===== src/rtl/imem_loader_pkg.sv =====
`default_nettype none
// ============================================================================
// Module      : imem_loader_pkg
// Description : Shared types and frame constants for the instruction-memory
//               loader.
// Revision    : 1.0 - initial release
// ============================================================================
package imem_loader_pkg;

    localparam logic [7:0] MAGIC_DEFAULT  = 8'hA5;
    localparam int         BYTE_W         = 8;
    localparam int         WORD_W         = 32;
    localparam int         CNT_W          = 16;
    localparam int         BYTES_PER_WORD = 4;

    typedef enum logic [2:0] {
        IDLE   = 3'd0,
        CNT_HI = 3'd1,
        CNT_LO = 3'd2,
        DATA   = 3'd3,
        CSUM   = 3'd4,
        DONE   = 3'd5,
        ERR    = 3'd6
    } state_t;

    // True while a frame is being received (timeout counter armed).
    function automatic logic in_frame(input state_t s);
        return (s == CNT_HI) || (s == CNT_LO) || (s == DATA) || (s == CSUM);
    endfunction

endpackage
`default_nettype wire


===== src/rtl/imem_loader.sv =====
`default_nettype none
// ============================================================================
// Module      : imem_loader
// Description : Receives a framed program image as a byte stream, writes it
//               word by word into instruction memory and holds the CPU in
//               reset until a checksum-verified load completes.
// Revision    : 1.0 - initial release
// ============================================================================
module imem_loader
    import imem_loader_pkg::*;
#(
    parameter int         ADDR_W      = 12,
    parameter int         TIMEOUT_CYC = 1000000,
    parameter logic [7:0] MAGIC       = MAGIC_DEFAULT
) (
    input  logic              clk,
    input  logic              rst,
    input  logic              rx_valid,
    input  logic [7:0]        rx_data,
    output logic              rx_ready,
    output logic              imem_we,
    output logic [ADDR_W-1:0] imem_addr,
    output logic [31:0]       imem_wdata,
    output logic              cpu_rst,
    output logic              busy,
    output logic              done,
    output logic              err
);

    localparam int                c_to_w    = $clog2(TIMEOUT_CYC + 1);
    localparam logic [c_to_w-1:0] c_to_last = c_to_w'(TIMEOUT_CYC - 1);
    localparam logic [31:0]       c_depth   = 32'd1 << ADDR_W;

    state_t              r_state;
    logic                r_rx_ready;
    logic                r_imem_we;
    logic [ADDR_W-1:0]   r_imem_addr;
    logic [WORD_W-1:0]   r_imem_wdata;
    logic                r_cpu_rst;
    logic                r_busy;
    logic                r_done;
    logic                r_err;
    logic [CNT_W-1:0]    r_cnt;
    logic [ADDR_W:0]     r_idx;
    logic [1:0]          r_byte_cnt;
    logic [23:0]         r_shift;
    logic [BYTE_W-1:0]   r_csum;
    logic [c_to_w-1:0]   r_idle;

    logic                w_accept;
    logic [CNT_W-1:0]    w_n;
    logic                w_n_bad;
    logic [ADDR_W:0]     w_idx_next;
    logic                w_last_word;
    logic                w_timeout;

    assign w_accept    = rx_valid & r_rx_ready;
    assign w_n         = {r_cnt[15:8], rx_data};
    assign w_n_bad     = (w_n == '0) || (32'(w_n) > c_depth);
    assign w_idx_next  = r_idx + 1'b1;
    assign w_last_word = (32'(w_idx_next) == 32'(r_cnt));
    assign w_timeout   = (r_idle == c_to_last);

    always_ff @(posedge clk or posedge rst) begin
        if (rst) begin
            r_state      <= IDLE;
            r_rx_ready   <= 1'b0;
            r_imem_we    <= 1'b0;
            r_imem_addr  <= '0;
            r_imem_wdata <= '0;
            r_cpu_rst    <= 1'b1;
            r_busy       <= 1'b0;
            r_done       <= 1'b0;
            r_err        <= 1'b0;
            r_cnt        <= '0;
            r_idx        <= '0;
            r_byte_cnt   <= '0;
            r_shift      <= '0;
            r_csum       <= '0;
            r_idle       <= '0;
        end else begin
            r_rx_ready <= 1'b1;
            r_imem_we  <= 1'b0;

            // An accepted byte always beats a same-cycle terminal count.
            if (in_frame(r_state)) begin
                if (w_accept) begin
                    r_idle <= '0;
                end else if (w_timeout) begin
                    r_idle    <= '0;
                    r_state   <= ERR;
                    r_err     <= 1'b1;
                    r_busy    <= 1'b0;
                    r_cpu_rst <= 1'b1;
                end else begin
                    r_idle <= r_idle + 1'b1;
                end
            end else begin
                r_idle <= '0;
            end

            case (r_state)
                IDLE, DONE, ERR: begin
                    if (w_accept && (rx_data == MAGIC)) begin
                        r_state   <= CNT_HI;
                        r_cpu_rst <= 1'b1;
                        r_busy    <= 1'b1;
                        r_done    <= 1'b0;
                        r_err     <= 1'b0;
                        r_csum    <= '0;
                    end
                end
                CNT_HI: begin
                    if (w_accept) begin
                        r_cnt   <= {rx_data, r_cnt[7:0]};
                        r_state <= CNT_LO;
                    end
                end
                CNT_LO: begin
                    if (w_accept) begin
                        r_cnt <= w_n;
                        if (w_n_bad) begin
                            r_state <= ERR;
                            r_err   <= 1'b1;
                            r_busy  <= 1'b0;
                        end else begin
                            r_state    <= DATA;
                            r_idx      <= '0;
                            r_byte_cnt <= '0;
                        end
                    end
                end
                DATA: begin
                    if (w_accept) begin
                        r_shift    <= {r_shift[15:0], rx_data};
                        r_csum     <= r_csum ^ rx_data;
                        r_byte_cnt <= r_byte_cnt + 1'b1;
                        if (r_byte_cnt == 2'd3) begin
                            r_imem_we    <= 1'b1;
                            r_imem_addr  <= r_idx[ADDR_W-1:0];
                            r_imem_wdata <= {r_shift, rx_data};
                            r_idx        <= w_idx_next;
                            if (w_last_word) begin
                                r_state <= CSUM;
                            end
                        end
                    end
                end
                CSUM: begin
                    if (w_accept) begin
                        r_busy <= 1'b0;
                        if (rx_data == r_csum) begin
                            r_state   <= DONE;
                            r_done    <= 1'b1;
                            r_cpu_rst <= 1'b0;
                        end else begin
                            r_state <= ERR;
                            r_err   <= 1'b1;
                        end
                    end
                end
                default: begin
                    r_state <= IDLE;
                    r_busy  <= 1'b0;
                end
            endcase
        end
    end

    assign rx_ready   = r_rx_ready;
    assign imem_we    = r_imem_we;
    assign imem_addr  = r_imem_addr;
    assign imem_wdata = r_imem_wdata;
    assign cpu_rst    = r_cpu_rst;
    assign busy       = r_busy;
    assign done       = r_done;
    assign err        = r_err;

endmodule
`default_nettype wire

===== config.mk =====
export PLATFORM = asap7
export DESIGN_NAME = imem_loader
export DESIGN_NICKNAME = d
export VERILOG_FILES = /design/src/rtl/imem_loader_pkg.sv /design/src/rtl/imem_loader.sv
export SDC_FILE = /design/constraint.sdc
export NUM_CORES = 1
export LEC_CHECK = 0
export BUFFER_PORTS_ARGS = -buffer_cell BUFx2_ASAP7_75t_R
export CAP_MARGIN = 25
export CORE_ASPECT_RATIO = 0.5
export CORE_UTILIZATION = 50
export CORNER = WC
export CTS_CLUSTER_DIAMETER = 25
export DETAILED_ROUTE_END_ITERATION = 6
export PLACE_DENSITY = 0.74
export SLEW_MARGIN = 10
export SYNTH_ARGS = -nofsm -noshare
export SYNTH_HDL_FRONTEND = slang
export SYNTH_SLANG_ARGS = --single-unit
export TNS_END_PERCENT = 5

===== constraint.sdc =====
# times in ps, capacitances in fF
create_clock -name clk -period 960 [get_ports clk]
set_input_delay 0 -clock clk [delete_from_list [all_inputs] [get_ports clk]]
set_output_delay 0 -clock clk [all_outputs]
set_load 2 [all_outputs]

# Yosys cells after proc, flatten, opt, wreduce, memory -nomap -nowiden
# Cells that the tools add are included.
[totals] inputBits=11 reg_bits=136 word_cells=124 output_inout_bits=50
[op_classes] n_bitwise=4 order_cmp=1 mux=62 eq_ne=18 n_addsub=3 n_reduce_logical=20
[op_table] operator="2-to-1 mux 20 bit" count=3
[op_table] operator="2-to-1 mux 13 bit" count=4
[op_table] operator="2-to-1 mux 3 bit" count=11
[op_table] operator="case mux 16 bit (2 select lines)" count=1
[op_table] operator="2-to-1 mux 1 bit" count=27
[op_table] operator="case mux 13 bit (2 select lines)" count=1
[op_table] operator="2-to-1 mux 8 bit" count=3
[op_table] operator="adder 20 x 1 -> 20 bit (second input constant)" count=1
[op_table] operator="== test 20 bit (second input constant)" count=1
[op_table] operator="== test 13 x 16 -> 1 bit" count=1
[op_table] operator="> comparator 16 x 13 -> 1 bit (second input constant)" count=1
[op_table] operator="logical NOT 16 bit" count=1
[op_table] operator="2-to-1 mux 16 bit" count=1
[op_table] operator="case mux 8 bit (2 select lines)" count=1
[op_table] operator="case mux 3 bit (5 select lines)" count=1
[op_table] operator="adder 13 x 1 -> 13 bit (second input constant)" count=1
[op_table] operator="AND reduction 3 bit" count=4
[op_table] operator="!= test 2 bit (second input constant)" count=5
[op_table] operator="== test 3 bit (second input constant)" count=3
[op_table] operator="== test 8 bit" count=1
[op_table] operator="== test 8 bit (second input constant)" count=1
[op_table] operator="2-to-1 mux 2 bit" count=4
[op_table] operator="AND reduction 4 bit" count=2
[op_table] operator="bitwise XOR 8 bit" count=1
[op_table] operator="19 further kinds" count=28

# Depth between registers and ports, before layout
# Gate-level depths: netlist of run 1.
[depth] word_depth=9 ltp_mapped=9 ltp_nobuf=7

# Worst setup path before layout of run 1
# Ideal clock, no wire load.
[synth_timing] path_kind="reg-to-reg" from="register r_idle[0]" to="register r_idle[18]" path_stages_with_launch=8 setup_time_ps=33.9 slack_ps=386.4 path_buffers=1 arrival_time_ps=539.7 required_ps=926.1 synth_period_minus_slack_ps=573.6 path_cell_list="DFFASRHQNx1 > OR5x1 > OR5x1 > BUFx2 > OR4x1 > OR3x1 > XOR2x2 > AND2x2"
[synth_via] elab_chain_len=4 word_cells_on_any_way=5 classes_between="add/sub: 1; eq/ne: 1; mux: 3"
[synth_rtl] element="start: declaration" line="imem_loader.sv:48" rtl="logic [c_to_w-1:0] r_idle;"
[synth_rtl] element="start signal: assignment" line="imem_loader.sv:96" rtl="r_idle <= r_idle + 1'b1;"
[synth_rtl] element="adder 20 x 1 -> 20 bit / == test 20 bit (equally long branches)" line="imem_loader.sv:96, imem_loader.sv:62"
[synth_rtl] element="2-to-1 mux 20 bit (*)" line="imem_loader.sv:89" rtl="end else if (w_timeout) begin"
[synth_rtl] element="2-to-1 mux 20 bit (*)" line="imem_loader.sv:87" rtl="if (w_accept) begin"
[synth_rtl] element="2-to-1 mux 20 bit (*)" line="imem_loader.sv:86" rtl="if (in_frame(r_state)) begin"
# Mark *: on every way between the ends. The rest lies on a longest branch, timed or not.
# A chain may end at the register's enable or synchronous reset.

# Worst setup path in the final report of run 1
[layout_timing] from="register r_state[2]" to="register r_imem_wdata[26], in the netlist imem_wdata[26]"
[layout_via] elab_chain_len=2
[layout_rtl] element="start: declaration" line="imem_loader.sv:34" rtl="state_t r_state;"
[layout_rtl] element="start signal: assignment" line="imem_loader.sv:66" rtl="r_state <= IDLE;"
[layout_rtl] element="start signal: assignment" line="imem_loader.sv:91" rtl="r_state <= ERR;"
[layout_rtl] element="start signal: assignment" line="imem_loader.sv:105" rtl="r_state <= CNT_HI;"
[layout_rtl] element="== test 3 x 2 -> 1 bit" line="imem_loader.sv:102" rtl="case (r_state)"
[layout_rtl] element="AND reduction 3 bit (no source line)"
[layout_rtl] element="end signal: assignment" line="imem_loader.sv:141" rtl="r_imem_wdata <= {r_shift, rx_data};"
[layout_rtl] element="end: declaration" line="imem_loader.sv:38" rtl="logic [WORD_W-1:0] r_imem_wdata;"
# Every way passes these cells.

==> reports/qor.yml, run 1 <==
die:
  io_pins: 61
  row_count: 37
  die_h_um: 12.2
  die_w_um: 22.4
  die-area_um2: 274
  core_um2: 203
  start_util: 0.512
logic_synthesis:
  ys_types: 32
  synth.ff_latch_count: 136
  postSynthAreaPerCell_um2: 0.147
  syn_area_um2: 104
  synth-compound-area-share: 0.160
  synth-async-reset-ratio: 1.00
  yosys.area_share.simple: 0.214
  ys_seq_area_frac: 0.495
  syn_inst: 708
  synth_flop_cell: "DFFASRHQNx1"
  synth_xor_area_frac: 0.0606
  synth_comb_area_leader: "simple AND/OR/NAND/NOR gates"
  synth_warnings: 1
  synth-adder-area-share: 0
clocking:
  clk_pin_slew_ps: 22
  cts_buffers: 17
  root_buffer: "BUFx4"
  cts.sinks: 136
  clkLatencyLatePin_ps: 126
  cts_tree: "built"
  postCtsHoldBufs: 37
  clockBufferDepth: 2
  post-cts-setup-buffers: 0
  cts_max_level: 4
layout:
  final_cell_mix: "TIEHIx1 (137), DFFASRHQNx1 (136), BUFx2 (99)"
  nets: 932
  finalInstanceArea_um2: 122
  areaGrowthSynthToFinish_pct: 16.7
  fin_util: 0.597
  fillCellCount: 1072
  multi_input_area_um2: 45.3
  antenna_cells: 0
  ff_latch_area_um2: 51.6
  layout-drive-gt1-share: 0.294
  final_common_cell: "TIEHIx1"
routing:
  drcViolationCount: 0
  drt-pass1-iter-count: 4
  antenna_left: 0
  avgViaCountPerCell: 7.14
  avgRoutedWirePerCell_um: 1.99
  drtIter0Drc: 186
  wirelength_um: 2000
  num_vias: 7186
sta:
  final_max_slew_viol_count: 0
  clock.fmax_mhz: 1350
  period_minus_slack_ps: 740
  fin_skew_ps: 8.45
  relSlewSlack: 0.264
  finalSetupTns_ps: 0
  grt_setup_unrepaired: "false"
  setup_viol: 0
  worstMarginPinSlew_ps: 236
  final-hold-violation-count: 0
  period_share: 0.771
global_route:
  grt-ovfl-total: 0
  grt_max_degree: 80
  grt_pass1_vias: 6342
  grt_usage: 0.0909
  grt_pass1_wl_um: 3170
power_and_ir_drop:
  p_leak_nw: 1130
  peakVddDrop_v: 0.00172
  p_per_area_nw_per_um2: 4760
  p_total_w: 0.000579
place:
  dp_hpwl_um: 1300
  place.gp.congestion: 0.573
  portBuffers: 60
  placed_area_um2: 114
run_status:
  status: "complete, no violations"
critical_path:
  r2r_cells: 6
  worstPathCellList: "INVx1 -> OR5x1 -> OR2x2 -> INVx3 -> BUFx3 -> OA21x2"
  critPathMaxFanout: 53
  path_depth: 6
  crit_required_ps: 1051
  reg2reg_from: "r_state[2]$_DFF_PP0_"
  worstPathArrival_ps: 831
  worst-path-buf-inv: 3
  path_delay_family: "buffers and inverters"
  crit_type: "reg -> reg"
  cpPeakStageDelay_ps: 139
  r2r_end: "imem_wdata[26]$_DFFE_PP0P_"
  crit_slowest_cell: "DFFASRHQNx1"
  r2r_slack_ps: 220
  cp-start-kind: "flip-flop"
  cp-end-kind: "flip-flop"
hold_path:
  hold_class: "in -> async"
run:
  cap_violations: 0
[state kept, by name, indices dropped and copies added (netlist names), 2 cells and up]
signal,flops
r_cnt,16
r_state,3
r_byte_cnt,2
imem_wdata,32
r_csum,8
r_idle,20
r_idx,13
imem_addr,12
r_shift,24
[synthesized netlist by cell type, types with 19 or more instances]
| cell type | n | area, µm² |
|---|---|---|
| AND3x1 | 55 | 4.81 |
| AO21x1 | 32 | 2.80 |
| AOI21x1 | 19 | 2.22 |
| BUFx2 | 41 | 2.99 |
| DFFASRHQNx1 | 136 | 51.6 |
| INVx1 | 91 | 3.98 |
| NAND2x1 | 66 | 5.77 |
| OA21x2 | 71 | 7.25 |
| OAI21x1 | 19 | 2.22 |
| OR3x1 | 35 | 3.06 |
| XNOR2x2 | 26 | 4.17 |
[worst max path at each step]
stage                                     from  slack, ps                    endpoint
final                     r_state[2]$_DFF_PP0_        220  imem_wdata[26]$_DFFE_PP0P_
after global routing      r_state[2]$_DFF_PP0_        203  imem_wdata[26]$_DFFE_PP0P_
after floorplan                            rst        133           cpu_rst$_DFF_PP1_
after CTS                 r_state[2]$_DFF_PP0_        244  imem_wdata[26]$_DFFE_PP0P_
after global placement    r_state[2]$_DFF_PP0_        260  imem_wdata[20]$_DFFE_PP0P_
after detailed placement  r_state[2]$_DFF_PP0_        245  imem_wdata[24]$_DFFE_PP0P_
[worst min-delay path, stage by stage]
cell   delay, ps
BUFx2         23
BUFx2         26
BUFx2         26
BUFx2         26
BUFx2         26
BUFx2         30
INVx4         16
[report_power, final]
| part | total [W] | switching (W) | internal (W) |
|---|---|---|---|
| clock | 0.000126 | 0.0000537 | 0.0000724 |
| sequential | 0.000236 | 0.0000418 | 0.000194 |
| combinational | 0.000216 | 0.0000984 | 0.000117 |
[kinds of logic after synthesis]
family                    count (synthesis)
AOI/OAI and AO/OA                       157
xor gates and xnor gates                 39
buffers and inverters                   134
DFF                                     136
other                                     1
and+or+nand+nor                         241
[routing by layer]
metal / share of wire / GRT usage / wire [µm] / vias to the layer above
M1: - / - / - / 2647
M2: 0.39 / 0.231 / 786 / 4016
M3: 0.48 / 0.168 / 953 / 456
M4: 0.11 / 0.0258 / 213 / 67
M5: 0.024 / 0.0237 / 48 / 0
M6: 0 / 0 / 0 / 0
M7: 0 / 0 / 0 / -
[layout make-up]
class	instances	area share
repair buffers	101	0.0623
clock buffers	22	0.0337
inverters	91	0.0334
well taps	74	0.0178
flip-flops and latches	136	0.424
multi-input cells	437	0.373
tie cells	137	0.0493
clock inverters	9	0.00660
[through the flow]
step	instances	hold WS, ps	worst slack (ps)
floorplan	844	52.8	133
global placement	938	62.6	260
detailed placement	938	63.9	245
CTS	1006	1.06	244
global route	1007	0.527	203
finish	1007	6.47	220
Note: power is estimated with default switching activity, not from simulation.
==> inputs of run 2 (changes only) <==
- PLACE_DENSITY: 0.74 -> 0.77
- clock period: 960 -> 620 ps (I/O delays scaled with it)
==> reports/qor.yml, run 2 (same netlist as run 1, synthesis figures left out) <==
run_status:
  status: "complete, no violations"
routing:
  top_layer: "M5"
  drt-m2-wl_um: 722  # -8.1%
  drtIter0Drc: 215  # +16%
  avgViaCountPerCell: 7.15  # +0.13%
  drt-pass1-iter-count: 4  # unchanged
  avgRoutedWirePerCell_um: 1.98  # -0.58%
  wl_m3_um: 991  # +4.0%
  m4_wirelength_um: 242  # +14%
  drcViolationCount: 0  # unchanged
  antenna_left: 0  # unchanged
  wirelength_um: 2020  # +0.70%
  num_vias: 7288  # +1.4%
sta:
  setup_viol: 0  # unchanged
  relSlewSlack: 0.315  # +0.0514
  period_share: 0.900  # +0.129
  grt_setup_unrepaired: "false"
  clock.fmax_mhz: 1790  # +33%
  period_minus_slack_ps: 558  # -182 ps
  finalSetupTns_ps: 0  # unchanged
  worstMarginPinSlew_ps: 219  # -16.4 ps
  final-hold-violation-count: 0  # unchanged
  fin_skew_ps: 8.36  # -0.0834 ps
  final_max_slew_viol_count: 0  # unchanged
place:
  dp_hpwl_um: 1350  # +3.8%
  place.gp.congestion: 0.580  # +1.2%
  portBuffers: 60  # unchanged
global_route:
  grt-ovfl-total: 0  # unchanged
  grt_pass1_wl_um: 3270  # +3.2%
  grt_usage: 0.0932  # +0.00233
  grt_max_degree: 74  # -7.5%
  grt_pass1_vias: 6600  # +4.1%
power_and_ir_drop:
  peakVddDrop_v: 0.00282  # +64%
  p_leak_nw: 1170  # +3.3%
  p_per_area_nw_per_um2: 7440  # +56%
  p_total_w: 0.000917  # +58%
critical_path:
  crit_required_ps: 713  # -339 ps
  worstPathCellList: "OR5x1 -> OR5x1 -> OR4x1 -> OR3x1 -> XOR2x2 -> AND2x2"
  cp-startpoint: "r_idle[1]$_DFF_PP0_"
  worst-path-buf-inv: 0  # -3
  path_delay_family: "simple AND/OR/NAND/NOR gates"
  reg2reg_from: "r_idle[1]$_DFF_PP0_"
  cp-start-kind: "flip-flop"
  cp-end-kind: "flip-flop"
  cpPeakStageDelay_ps: 117  # -22 ps
  critPathMaxFanout: 5  # -91%
  r2r_slack_ps: 62  # -158 ps
  crit_slowest_cell: "DFFASRHQNx1"
  crit_type: "reg -> reg"
  critPathMostFrequentCell: "OR5x1"
  worstPathArrival_ps: 651  # -181 ps
hold_path:
  hold_class: "in -> async"
layout:
  final_common_cell: "TIEHIx1"
  layout-drive-gt1-share: 0.303  # +0.00971
  final_cell_mix: "TIEHIx1 (137), DFFASRHQNx1 (136), BUFx2 (108)"
  areaGrowthSynthToFinish_pct: 18.3
  nets: 944  # +1.3%
  largest_register_ffs: 32  # unchanged
  antenna_cells: 0  # unchanged
clocking:
  root_buffer: "BUFx4"
  cts.sinks: 136  # unchanged
  cts_tree: "built"
  post-cts-setup-buffers: 0  # unchanged
  clk_pin_slew_ps: 23  # about the same
  cts_buffers: 17  # unchanged
  clkLatencyLatePin_ps: 126  # about the same
  cts_max_level: 4  # unchanged
  clockBufferDepth: 2  # unchanged
die:
  row_count: 37  # unchanged
  io_pins: 61  # unchanged
  core_um2: 203  # unchanged
  die_w_um: 22.4  # unchanged
  start_util: 0.512  # unchanged
  die_h_um: 12.2  # unchanged
  die-area_um2: 274  # unchanged
run:
  cap_violations: 0  # unchanged
==> run 2: cell types whose count changed in the layout (fill, tap and decap cells not counted), sizes merged <==
cell / change
BUF: +13
CKINVDC: +1
INV: -1
==> run 2: per-layer routing <==
layer,global-route usage,vias up
M2,0.225,4023
M6,0,0
M4,0.0293,76
M1,-,2671
M3,0.181,518
M5,0.0245,0
M7,0,-
==> run 2: worst paths after layout <==
path,endpoint,cells after the start
setup / recovery,r_idle[18]$_DFF_PP0_,6
hold / removal,cpu_rst$_DFF_PP1_,7
setup reg to reg,r_idle[18]$_DFF_PP0_,6
hold reg to reg,imem_addr[5]$_DFFE_PP0P_,1
max in group asynchronous,imem_wdata[19]$_DFFE_PP0P_,8
min in group clk,r_idle[5]$_DFF_PP0_,5
==> run 2: report_power, final <==
part | leakage, nW | internal [W] | switching, W
Clock | 108 | 0.000124 | 0.0000880
Combinational | 737 | 0.000185 | 0.000162
Sequential | 327 | 0.000300 | 0.0000567
Total | 1170 | 0.000609 | 0.000306
==> run 2: layout make-up <==
type	count	area, µm²
clock buffer	23	4.48
clock inverter	9	1.17
fill	1028	80.1
inverter	91	4.07
multi-input combinational	437	45.3
sequential	136	51.6
tap	74	2.16
tie	137	5.99
timing repair buffer	113	8.54
==> run 2: what timing repair did <==
| action | CTS | global route |
|---|---|---|
| endpoints found under the hold margin | 117 | 0 |
| endpoints found under the setup margin | 0 | 0 |
| hold buffers | 35 | 0 |
==> run 2: stage by stage <==
stage	hold WS (ps)	utilization	instance area, µm²	setup WS (ps)	cells
finish	4.22	0.606	123	62.2	1020
global route	0.540	0.606	123	47.6	1020
CTS	0.926	0.606	123	63.4	1020
detailed placement	64.9	0.565	115	67.2	953
global placement	61.8	0.565	115	75.9	953
floorplan	52.8	-	110	46.4	844
==> run 2: worst reg2reg max path, delay by kind of cell, from the launching register on <==
| family | cells | stage delay [ps] |
|---|---|---|
| AND/OR/NAND/NOR | 5 | 356 |
| flip-flops | 1 | 117 |
| XOR/XNOR | 1 | 53 |
==> inputs of run 3 (changes only) <==
- CORE_MARGIN: unset -> 1.5
- PLACE_DENSITY: 0.77 -> 0.74
- clock period: 620 -> 617 ps (I/O delays scaled with it)
==> reports/qor.yml, run 3 (same netlist as run 1, synthesis figures left out) <==
sta:
  final_max_slew_viol_count: 0  # unchanged
  relSlewSlack: 0.307  # -0.00844
  period_share: 0.915  # +0.0156
  finalSetupTns_ps: 0  # unchanged
  setup_viol: 0  # unchanged
  final-hold-violation-count: 0  # unchanged
  fin_skew_ps: 8.99  # +0.628 ps
  worstMarginPinSlew_ps: 222  # +2.70 ps
  clock.fmax_mhz: 1770  # -1.2%
  grt_setup_unrepaired: "false"
  fin_ws_ps: 52.2  # -9.95 ps
  period_minus_slack_ps: 565  # +6.95 ps
hold_path:
  hold_class: "in -> async"
critical_path:
  crit_required_ps: 705  # -7 ps
  critPathMaxFanout: 10  # +5
  cp-start-kind: "flip-flop"
  crit_slowest_cell: "OR4x1"
  path_delay_family: "simple AND/OR/NAND/NOR gates"
  r2r_slack_ps: 52  # -10 ps
  crit_type: "reg -> reg"
  worstPathArrival_ps: 653  # +3 ps
  cpPeakStageDelay_ps: 109  # -8 ps
  worst-path-buf-inv: 0  # unchanged
  worstPathCellList: "OR4x1 -> OR4x1 -> XNOR2x1 -> OR5x1 -> OR5x1 -> AOI22x1"
  cp-end-kind: "flip-flop"
die:
  core_um2: 203  # unchanged
  die-area_um2: 309  # +13%
  start_util: 0.512  # unchanged
  row_count: 37  # unchanged
  io_pins: 61  # unchanged
  die_w_um: 23.4  # +4.5%
  die_h_um: 13.2  # +8.2%
power_and_ir_drop:
  swShare: 0.337  # +0.00260
  peakVddDrop_v: 0.00256  # -9.3%
  p_int_w: 0.000595  # -2.3%
  p_clk_frac: 0.213  # -0.018
  p_comb_frac: 0.388  # +0.009
  p_per_area_nw_per_um2: 7360  # -1.1%
  p_leak_nw: 1160  # -1.3%
  p_switching_w: 0.000303  # -1.1%
  sequentialPowerShare: 0.399  # +0.009
  p_total_w: 0.000899  # -1.9%
routing:
  drt-pass1-iter-count: 3  # -1
  antenna_left: 0  # unchanged
  num_vias: 7236  # -0.71%
  avgRoutedWirePerCell_um: 2.01  # +1.9%
  drcViolationCount: 0  # unchanged
  avgViaCountPerCell: 7.12  # -0.32%
  wirelength_um: 2050  # +1.5%
  drtIter0Drc: 225  # +4.7%
layout:
  areaGrowthSynthToFinish_pct: 17.4
  nets: 941  # -0.32%
  layout-drive-gt1-share: 0.300  # -0.00296
  final_cell_mix: "TIEHIx1 (137), DFFASRHQNx1 (136), BUFx2 (107)"
  fin_util: 0.601  # -0.00502
  antenna_cells: 0  # unchanged
  final_common_cell: "TIEHIx1"
  fillCellCount: 1043  # +1.5%
  largest_register_ffs: 32  # unchanged
place:
  portBuffers: 60  # unchanged
  pre_cts_ws_ps: 57.9  # -9.29 ps
  place.gp.congestion: 0.542  # -6.6%
  dp_hpwl_um: 1350  # +0.24%
run_status:
  status: "complete, no violations"
clocking:
  post-cts-setup-buffers: 0  # unchanged
  clk_pin_slew_ps: 23  # about the same
  clkLatencyLatePin_ps: 126  # about the same
  postCtsHoldBufs: 31  # -11%
  cts.sinks: 136  # unchanged
  cts_tree: "built"
  cts_buffers: 17  # unchanged
  root_buffer: "BUFx4"
  clockBufferDepth: 2  # unchanged
  cts_max_level: 4  # unchanged
global_route:
  grt_usage: 0.0807  # -0.0125
  grt_pass1_wl_um: 3250  # -0.55%
  grt_pass1_vias: 6435  # -2.5%
  grt-ovfl-total: 0  # unchanged
  grt_max_degree: 74  # unchanged
run:
  cap_violations: 0  # unchanged
run 3: power groups by stage:
stage / Clock [W] / Sequential [W] / Combinational (W)
finish: 0.000192 / 0.000359 / 0.000349
global route: 0.000201 / 0.000364 / 0.000367
detailed placement: 0 / 0.000363 / 0.000341
floorplan: 0 / 0.000355 / 0.000277
global placement: 0 / 0.000362 / 0.000337
CTS: 0.000193 / 0.000359 / 0.000349
run 3: per-layer routing:
metal / GRT usage / vias to the layer above / wire (µm)
M1: - / 2663 / -
M2: 0.198 / 4064 / 791
M3: 0.156 / 446 / 992
M4: 0.0215 / 63 / 215
M5: 0.0206 / 0 / 47
M6: 0 / 0 / 0
M7: 0 / - / 0
run 3: per-stage QoR:
step	instance area (µm²)	std cells	hold WS, ps
6_report	122	1016	6.42
5_1_grt	122	1016	1.71
4_1_cts	122	1014	0.645
3_5_place_dp	115	952	57.2
3_3_place_gp	115	952	56.4
2_1_floorplan	110	844	52.8
run 3: area by class of cell:
| cell class | instances | area, µm² | share of cell area |
|---|---|---|---|
| Sequential cell | 136 | 51.6 | 0.422 |
| Multi-Input combinational cell | 437 | 45.3 | 0.371 |
| Timing Repair Buffer | 110 | 8.41 | 0.0688 |
| Tie cell | 137 | 5.99 | 0.0490 |
| Inverter | 91 | 4.07 | 0.0333 |
| Clock buffer | 21 | 3.89 | 0.0319 |
| Tap cell | 74 | 2.16 | 0.0177 |
| Clock inverter | 10 | 0.860 | 0.00704 |
run 3: worst register-to-register path, stage delays in order (launching register included):
cell and delay [ps]:
DFFASRHQNx1 95, OR4x1 109, OR4x1 93, XNOR2x1 40
OR5x1 72, OR5x1 94, AOI22x1 27
run 3: final timing paths:
kind,depth (start not counted),end,startpoint
min in group clk,4,r_shift[0]$_DFFE_PP0P_,rx_data[0]
worst min-delay path,6,r_csum[0]$_DFFE_PP0P_,rst
max in group asynchronous,6,r_shift[23]$_DFFE_PP0P_,rst
worst max register to register,6,r_state[2]$_DFF_PP0_,r_idx[3]$_DFFE_PP0P_
worst max-delay path,6,r_state[2]$_DFF_PP0_,r_idx[3]$_DFFE_PP0P_
worst min register to register,1,imem_addr[5]$_DFFE_PP0P_,imem_addr[5]$_DFFE_PP0P_
